<file path="src/rtl/game_flow_controller.sv">
// game_flow_controller: round sequencer for the lava game.
// Runs IDLE -> PLAY -> WIN/GAME_OVER -> IDLE. Counts coins into a saturating score,
// requests lava speed boosts every BOOST_STEP points (at most MAX_BOOSTS per round),
// and holds the end screen for HOLD_TICKS frames before a restart is accepted.
// Optional feature: define HIGH_SCORE_EN to keep a best-score register across rounds;
// without it high_score is tied to zero.
module game_flow_controller #(
  parameter int BOOST_STEP = 10,
  parameter int MAX_BOOSTS = 7,
  parameter int HOLD_TICKS = 120
) (
  input  logic        clk,
  input  logic        rst,
  input  logic        game_tick,
  input  logic        start_btn,
  input  logic        coin_pulse,
  input  logic        hit_lava_wall,
  input  logic        reached_goal,
  output logic [1:0]  state,
  output logic        freeze,
  output logic [15:0] score,
  output logic        speed_boost_pulse,
  output logic        restart_pulse,
  output logic [15:0] high_score
);

  typedef enum logic [1:0] {
    IDLE      = 2'b00,
    PLAY      = 2'b01,
    WIN       = 2'b10,
    GAME_OVER = 2'b11
  } state_t;

  localparam int HW = (HOLD_TICKS < 1) ? 1 : $clog2(HOLD_TICKS + 1);
  localparam int BW = (MAX_BOOSTS < 1) ? 1 : $clog2(MAX_BOOSTS + 1);
  localparam logic [HW-1:0] HOLD_MAX = HW'(HOLD_TICKS);

  state_t         state_q;
  logic           prev_start;
  logic           boost_pending;
  logic [HW-1:0]  hold_cnt;
  logic [BW-1:0]  boost_cnt;
  logic           start_rise;
  logic           end_round;
  logic           coin_take;
  logic           boost_hit;
  logic [15:0]    score_inc;

  // Button edge is measured between consecutive ticks, not consecutive clocks.
  assign start_rise = start_btn & ~prev_start;

  // A collision or goal on a PLAY tick ends the round; that tick's coin is discarded.
  assign end_round = game_tick & (state_q == PLAY) & (hit_lava_wall | reached_goal);
  assign coin_take = game_tick & (state_q == PLAY) & ~hit_lava_wall & ~reached_goal
                     & coin_pulse & (score != 16'hFFFF);
  assign score_inc = score + 16'd1;

  // Boosts already in flight (pending or on the wire) count against the round limit.
  assign boost_hit = coin_take && ((32'(score_inc) % BOOST_STEP) == 0) &&
                     ((int'(boost_cnt) + int'(boost_pending) + int'(speed_boost_pulse)) < MAX_BOOSTS);

  assign state  = state_q;
  assign freeze = state_q[1];

  // Round state machine, score, hold timer and the boost handshake toward the lava stage.
  always_ff @(posedge clk or negedge rst) begin
    if (!rst) begin
      state_q           <= IDLE;
      prev_start        <= 1'b1;
      score             <= 16'd0;
      hold_cnt          <= '0;
      boost_cnt         <= '0;
      boost_pending     <= 1'b0;
      speed_boost_pulse <= 1'b0;
      restart_pulse     <= 1'b0;
    end else begin
      restart_pulse <= 1'b0;
      boost_pending <= boost_hit;
      if (speed_boost_pulse && game_tick) begin
        speed_boost_pulse <= 1'b0;
        boost_cnt         <= boost_cnt + 1'b1;
      end else if (boost_pending && !end_round && state_q == PLAY) begin
        speed_boost_pulse <= 1'b1;
      end
      if (game_tick) begin
        prev_start <= start_btn;
        case (state_q)
          IDLE: begin
            if (start_rise) state_q <= PLAY;
          end
          PLAY: begin
            if (hit_lava_wall) begin
              state_q  <= GAME_OVER;
              hold_cnt <= '0;
            end else if (reached_goal) begin
              state_q  <= WIN;
              hold_cnt <= '0;
            end else if (coin_take) begin
              score <= score_inc;
            end
          end
          WIN, GAME_OVER: begin
            if (hold_cnt != HOLD_MAX) hold_cnt <= hold_cnt + 1'b1;
            if (hold_cnt == HOLD_MAX && start_rise) begin
              state_q       <= IDLE;
              score         <= 16'd0;
              boost_cnt     <= '0;
              hold_cnt      <= '0;
              restart_pulse <= 1'b1;
            end
          end
        endcase
      end
    end
  end

`ifdef HIGH_SCORE_EN
  logic [15:0] best_q;

  // Capture the round score as the new best when the round ends with a higher score.
  always_ff @(posedge clk or negedge rst) begin
    if (!rst) begin
      best_q <= 16'd0;
    end else if (end_round && score > best_q) begin
      best_q <= score;
    end
  end

  assign high_score = best_q;
`else
  assign high_score = 16'd0;
`endif

endmodule

</file>
<file path="config.mk">
export PLATFORM = ihp-sg13g2
export DESIGN_NAME = game_flow_controller
export DESIGN_NICKNAME = d
export VERILOG_FILES = /design/src/rtl/game_flow_controller.sv
export SDC_FILE = /design/constraint.sdc
export NUM_CORES = 1
export LEC_CHECK = 0
export BUFFER_PORTS_ARGS = -buffer_cell sg13g2_buf_2
export CORE_MARGIN = 20
export CORE_UTILIZATION = 31
export DETAILED_ROUTE_END_ITERATION = 7
export HOLD_SLACK_MARGIN = 0.15
export SLEW_MARGIN = 20
export SYNTH_ARGS = -nofsm -noshare
export SYNTH_HDL_FRONTEND = slang
export SYNTH_SLANG_ARGS = --single-unit
</file>
<file path="constraint.sdc">
create_clock -name clk -period 3.2 [get_ports clk]
set_input_delay 0.96 -clock clk [delete_from_list [all_inputs] [get_ports clk]]
set_output_delay 0.96 -clock clk [all_outputs]
set_load 0.02 [all_outputs]
</file>
# [Word-level counts from Yosys, hierarchy flattened]
# Index checks and enable logic that the tools add are counted.
[op_classes] div=1 eq_ne=13 mux=24 reduce_logical=15 n_lt_le_gt_ge=1 bitwise=11 addsub=5
[op_table] op="two-way mux 16 bit" count=4
[op_table] op="logical NOT 32 bit" count=1
[op_table] op="modulo 16 x 4 -> 32 bit, second input constant" count=1
[op_table] op="case mux 16 bit (2 select lines)" count=1
[op_table] op="two-way mux 7 bit" count=4
[op_table] op="adder 16 x 1 -> 16 bit, second input constant" count=1
[op_table] op="inequality test 16 bit, second input constant" count=1
[op_table] op="case mux 7 bit (2 select lines)" count=1
[op_table] op="two-way mux 3 bit" count=4
[op_table] op="inequality test 2 bit, second input constant" count=5
[op_table] op="two-way mux 2 bit" count=4
[op_table] op="AND reduction 4 bit" count=2
[op_table] op="adder 7 x 1 -> 7 bit, second input constant" count=1
[op_table] op="AND 1 bit" count=7
[op_table] op="equality test 7 bit, second input constant" count=1
[op_table] op="inequality test 7 bit, second input constant" count=1
[op_table] op="logical AND 1 bit" count=6
[op_table] op="inequality test 3 bit, second input constant" count=2
[op_table] op="case mux 2 bit (3 select lines)" count=1
[op_table] op="AND reduction 6 bit" count=1
[op_table] op="adder 4 x 1 -> 5 bit" count=1
[op_table] op="less-than comparator 5 x 3 -> 1 bit, second input constant" count=1
[op_table] op="two-way mux 1 bit" count=5
[op_table] op="adder 3 x 1 -> 4 bit" count=1
[op_table] op="9 further kinds" count=13
[word_totals] word_cells=78 register_bits=32

# [Depth between registers and ports, before layout]
[logic_depth] ltp_word=10 ltp_mapped=20 ltp_nobuf=16

# [Worst setup path after synthesis]
# Ideal clock, no wire load.
[synth_path] kind="flip-flop to flip-flop" from="register score[0]" to="register boost_pending" stages_incl_launch_ff=18 arrival_ns=3.001 synth_period_minus_slack_ns=3.139 setup_time_ns=0.138 path_buffers=2 path_slack_ns=0.061 path_cell_list="dfrbpq_1 > buf_16 > nand4_1 > nor4_2 > mux2_1 > o21ai_1 > a22oi_1 > buf_2 > and3_1 > nor4_2 > mux2_1 > a221oi_1 > mux2_1 > a221oi_1 > and3_2 > nand3b_1 > a21o_1 > a221oi_1"
[synth_between] elab_chain_cells=5
[synth_rtl] item="start, declared" line="21" text="output logic [15:0] score,"
[synth_rtl] item="start signal, assigned" line="99" text="score <= score_inc;"
[synth_rtl] item="adder 16 x 1 -> 16 bit" line="56" text="assign score_inc = score + 16'd1;"
[synth_rtl] item="modulo 16 x 4 -> 32 bit" line="59" text="assign boost_hit = coin_take && ((32'(score_inc) % BOOST_STEP) == 0) &&"
[synth_rtl] item="logical NOT 32 bit" line="59"
[synth_rtl] item="logical AND 1 bit (*) (2 in series)" line="59"
[synth_rtl] item="via boost_hit" line="46" text="logic boost_hit;"
[synth_rtl] item="end signal, assigned" line="78" text="boost_pending <= boost_hit;"
[synth_rtl] item="end, declared" line="40" text="logic boost_pending;"
# Mark *: on every way through the listed nets, which the timed path passes. The rest lies on a longest branch.
# A chain may end at the register's enable or synchronous reset.

# [Worst setup path in the final report]
[layout_path] from="register score[1]" to="register boost_pending"
# The elaborated chain is that of the path after synthesis.

==> Implementation_results.wiki <==
{| class="wikitable"
! Metric !! Value
|-
| Worst Hold Path Cells || 2
|-
| Kind of critical path || register to register
|-
| Total of warnings raised by yosys || 1
|-
| Number of max-fanout violations in the final report || 0
|-
| Yosys cell types || 38
|-
| Summed area of non-filler cells in the final layout || 6120 sq um
|-
| Critical path required time || 3280 ps
|-
| Clock tree from TritonCTS || done
|-
| Pin count of the biggest net entering global routing || 9
|-
| Top-count cell post-synth || sg13g2_o21ai_1
|-
| Setup repair after global routing missed its margin || true
|-
| #FFs+latches synth || 32
|-
| Clock latency of the later-clocked register in the worst-skew pair || 220 ps
|-
| Die outline area || 30500 sq um
|-
| Fin nets || 505
|-
| Die X || 175 um
|-
| Die Y-Extent || 175 um
|-
| Share of the synthesized area in the top cell type || 0.279
|-
| Peak supply drop || 4.47 mV
|-
| Pwr/cell area || 170 nW/um^2
|-
| Starting utilization of the core area || 0.325
|-
| Clock period minus worst slack || 3080 ps
|-
| Endpoint arrival time on the critical path || 3160 ps
|-
| Leakage || 712 nW
|-
| Tap cell instance count || 0
|-
| Cell taking the most area after synthesis || sg13g2_dfrbpq_1
|-
| Top cell types by occurrence after synthesis || sg13g2_o21ai_1 (44), sg13g2_nor2_1 (42), sg13g2_nand2_1 (40)
|-
| Total placed instance area || 5710 sq um
|-
| Final count of hold timing violations || 0
|-
| Cts bufs inserted || 9
|-
| Cell count after synthesis || 429
|-
| Aggregate negative setup slack || 0 ps
|-
| Dominant cells by area after synthesis || sg13g2_dfrbpq_1 (28%), sg13g2_o21ai_1 (7.1%), sg13g2_nor2_1 (5.4%)
|-
| Share of synthesized area occupied by flip-flops and latches || 0.279
|-
| Mean area per synthesized cell || 13.1 sq um
|-
| Synthesized cell area || 5620 sq um
|-
| Buffer cell driving the clock tree root || sg13g2_buf_4
|-
| Number of vias per cell after detailed routing || 6.48
|-
| Number of global-route vias before repair || 2933
|-
| Max Clk Rate || 325 MHz
|-
| Ratio of cells with drive above 1 in the final layout || 0.163
|-
| GRT Total Usage || 0.0491
|-
| Post-detailed-routing wire length || 11.5 mm
|-
| Actual transition at the worst max-transition pin || 333 ps
|-
| CTS max path bufs || 2
|-
| Total chip power || 1.04 mW
|-
| Num rows || 34
|-
| Worst slack on hold paths || 310 ps
|-
| Vias || 3214
|-
| Wire length on Metal3 || 5.19 mm
|-
| Sort of element at the start of the critical path || register
|-
| Number of ports placed on the die boundary || 44
|-
| Total number of clock tree sinks || 32
|-
| Final non-filler cell total || 496
|-
| Congestion Overflow GR || 0
|-
| Worst clock skew || 4.29 ps
|-
| Count of cells along the worst register-to-register path || 18
|-
| Max_slew headroom || 0.867
|-
| Antenna cells || 0
|-
| Worst path slowest cell || sg13g2_a221oi_1
|-
| Delay of the slowest cell on the worst path || 250 ps
|-
| Total core area || 17300 sq um
|-
| Number of hold buffers added after CTS || 0
|-
| Global-route wire length before repair || 17.9 mm
|-
| Count of buffers inserted at the top-level ports || 27
|-
| Clock-pin slew on the worst setup and hold paths || 40 ps
|-
| Critical path cell sequence || nand4_1 -> buf_2 -> nor4_2 -> buf_2 -> mux2_1 -> o21ai_1 -> a22oi_1 -> and2_2 -> a221oi_1 -> nand2_1 -> a221oi_1 -> buf_1 -> mux2_1 -> a221oi_1 -> and3_2 -> nand3b_1 -> a21o_1 -> a221oi_1
|-
| Residual antenna-violating net count after detailed routing || 0
|-
| Top flip-flop cell by instance count after synthesis || sg13g2_dfrbpq_1
|-
| Post-route clock period utilization || 0.961
|-
| Area growth from synthesis to layout || 8.98%
|-
| DRC violation count after routing || 0
|-
| DR iter-0 viols || 187
|-
| Detail-routed net length per standard cell || 23.2 um
|-
| Worst Setup End Kind || register
|-
| Inst Count DP || 464
|-
| First-pass detailed-route iteration total || 4
|-
| Hold Path Class || register to register
|-
| Endpoints failing setup || 0
|-
| Final Max Tran Viols || 0
|-
| Metal4 Wirelength || 492 um
|-
| Top fanout value on the critical path || 6
|-
| Half-perimeter wire length of the detailed placement result || 9.08 mm
|-
| Result of the run || complete, no violations
|-
| Metal2 layer wirelength in the final routing || 5.84 mm
|-
| Number of antenna violations at the first check in global routing || 0
|-
| CTS H-Tree Depth || 3
|-
| Number of max-capacitance violations reported || 0
|-
| Most repeated library cell on the critical path || sg13g2_a221oi_1
|-
| GP Congestion || 0.528
|}
state kept, by name (all words and copies together), names as in the netlist:
name and flops:
boost_cnt 3, boost_pending 1, hold_cnt 7, prev_start 1, restart_pulse 1, score 16, speed_boost_pulse 1, state 2
routing by layer:
| layer | GRT usage | vias to the layer above | part of all wire |
|---|---|---|---|
| Metal4 | 0.000737 | 0 | 0.043 |
| Metal3 | 0.0786 | 117 | 0.45 |
| Metal2 | 0.122 | 1467 | 0.51 |
| Metal1 | - | 1630 | - |
| Metal5 | 0 | - | 0 |
per-stage QoR:
step                worst slack, ps   util
finish                          124  0.354
global placement                127  0.331
CTS                            6.96  0.339
global route                  -89.9  0.354
floorplan                      60.7      -
detailed placement             15.6  0.331
critical path, delay by kind of cell (launching register included):
| kind | cells | cell delay (ps) |
|---|---|---|
| multiplexers | 2 | 320 |
| buffers and inverters | 3 | 400 |
| flip-flops | 1 | 190 |
| AND/OR/NAND/NOR | 6 | 910 |
| AO/OA/AOI/OAI | 7 | 1120 |
cell families after synthesis:
logic type / count (synthesis) / synth area share
and+or+nand+nor: 200 / 0.332
AOI/OAI and AO/OA: 93 / 0.172
buffers and inverters: 71 / 0.124
DFF: 32 / 0.279
xor gates and xnor gates: 24 / 0.0620
muxes: 8 / 0.0294
other: 1 / 0.00129
layout by cell type (no fill, tap or decap), types with 10 or more instances in the layout:
cell type,count
sg13g2_o21ai_1,44
sg13g2_and2_1,13
sg13g2_buf_4,13
sg13g2_nand2b_1,10
sg13g2_buf_1,53
sg13g2_a22oi_1,11
sg13g2_nand3_1,19
sg13g2_buf_2,40
sg13g2_nor2_1,42
sg13g2_nand4_1,16
sg13g2_a221oi_1,10
sg13g2_tielo,16
sg13g2_inv_1,15
sg13g2_a21oi_1,15
sg13g2_dfrbpq_1,31
sg13g2_a21o_1,11
sg13g2_nand2_1,38
sg13g2_xnor2_1,16
final timing paths:
kind | startpoint | end | slack [ps]
setup / recovery | score[1] | boost_pending | 120
hold / removal | prev_start | state[0] | 310
setup reg to reg | score[1] | boost_pending | 120
hold reg to reg | prev_start | state[0] | 310
max in group asynchronous | rst | score[6] | 1730
min in group asynchronous | rst | hold_cnt[6] | 950
power by group:
part,internal [mW],switching [mW]
combinational,0.0765,0.115
sequential,0.620,0.0390
clock,0.102,0.0873
cell type report:
cell class	count	area (sq um)
Fill cell	1172	11200
Multi-Input combinational cell	325	3400
Sequential cell	32	1570
Timing Repair Buffer	97	806
Clock buffer	9	131
Tie cell	16	116
Inverter	17	96.2
repair_timing:
item,in CTS,in global routing
setup endpoints to repair,1,1
resized for setup,0,27
pin swaps,1,24
setup buffers,2,21
Power figures use the tool's default switching activity.
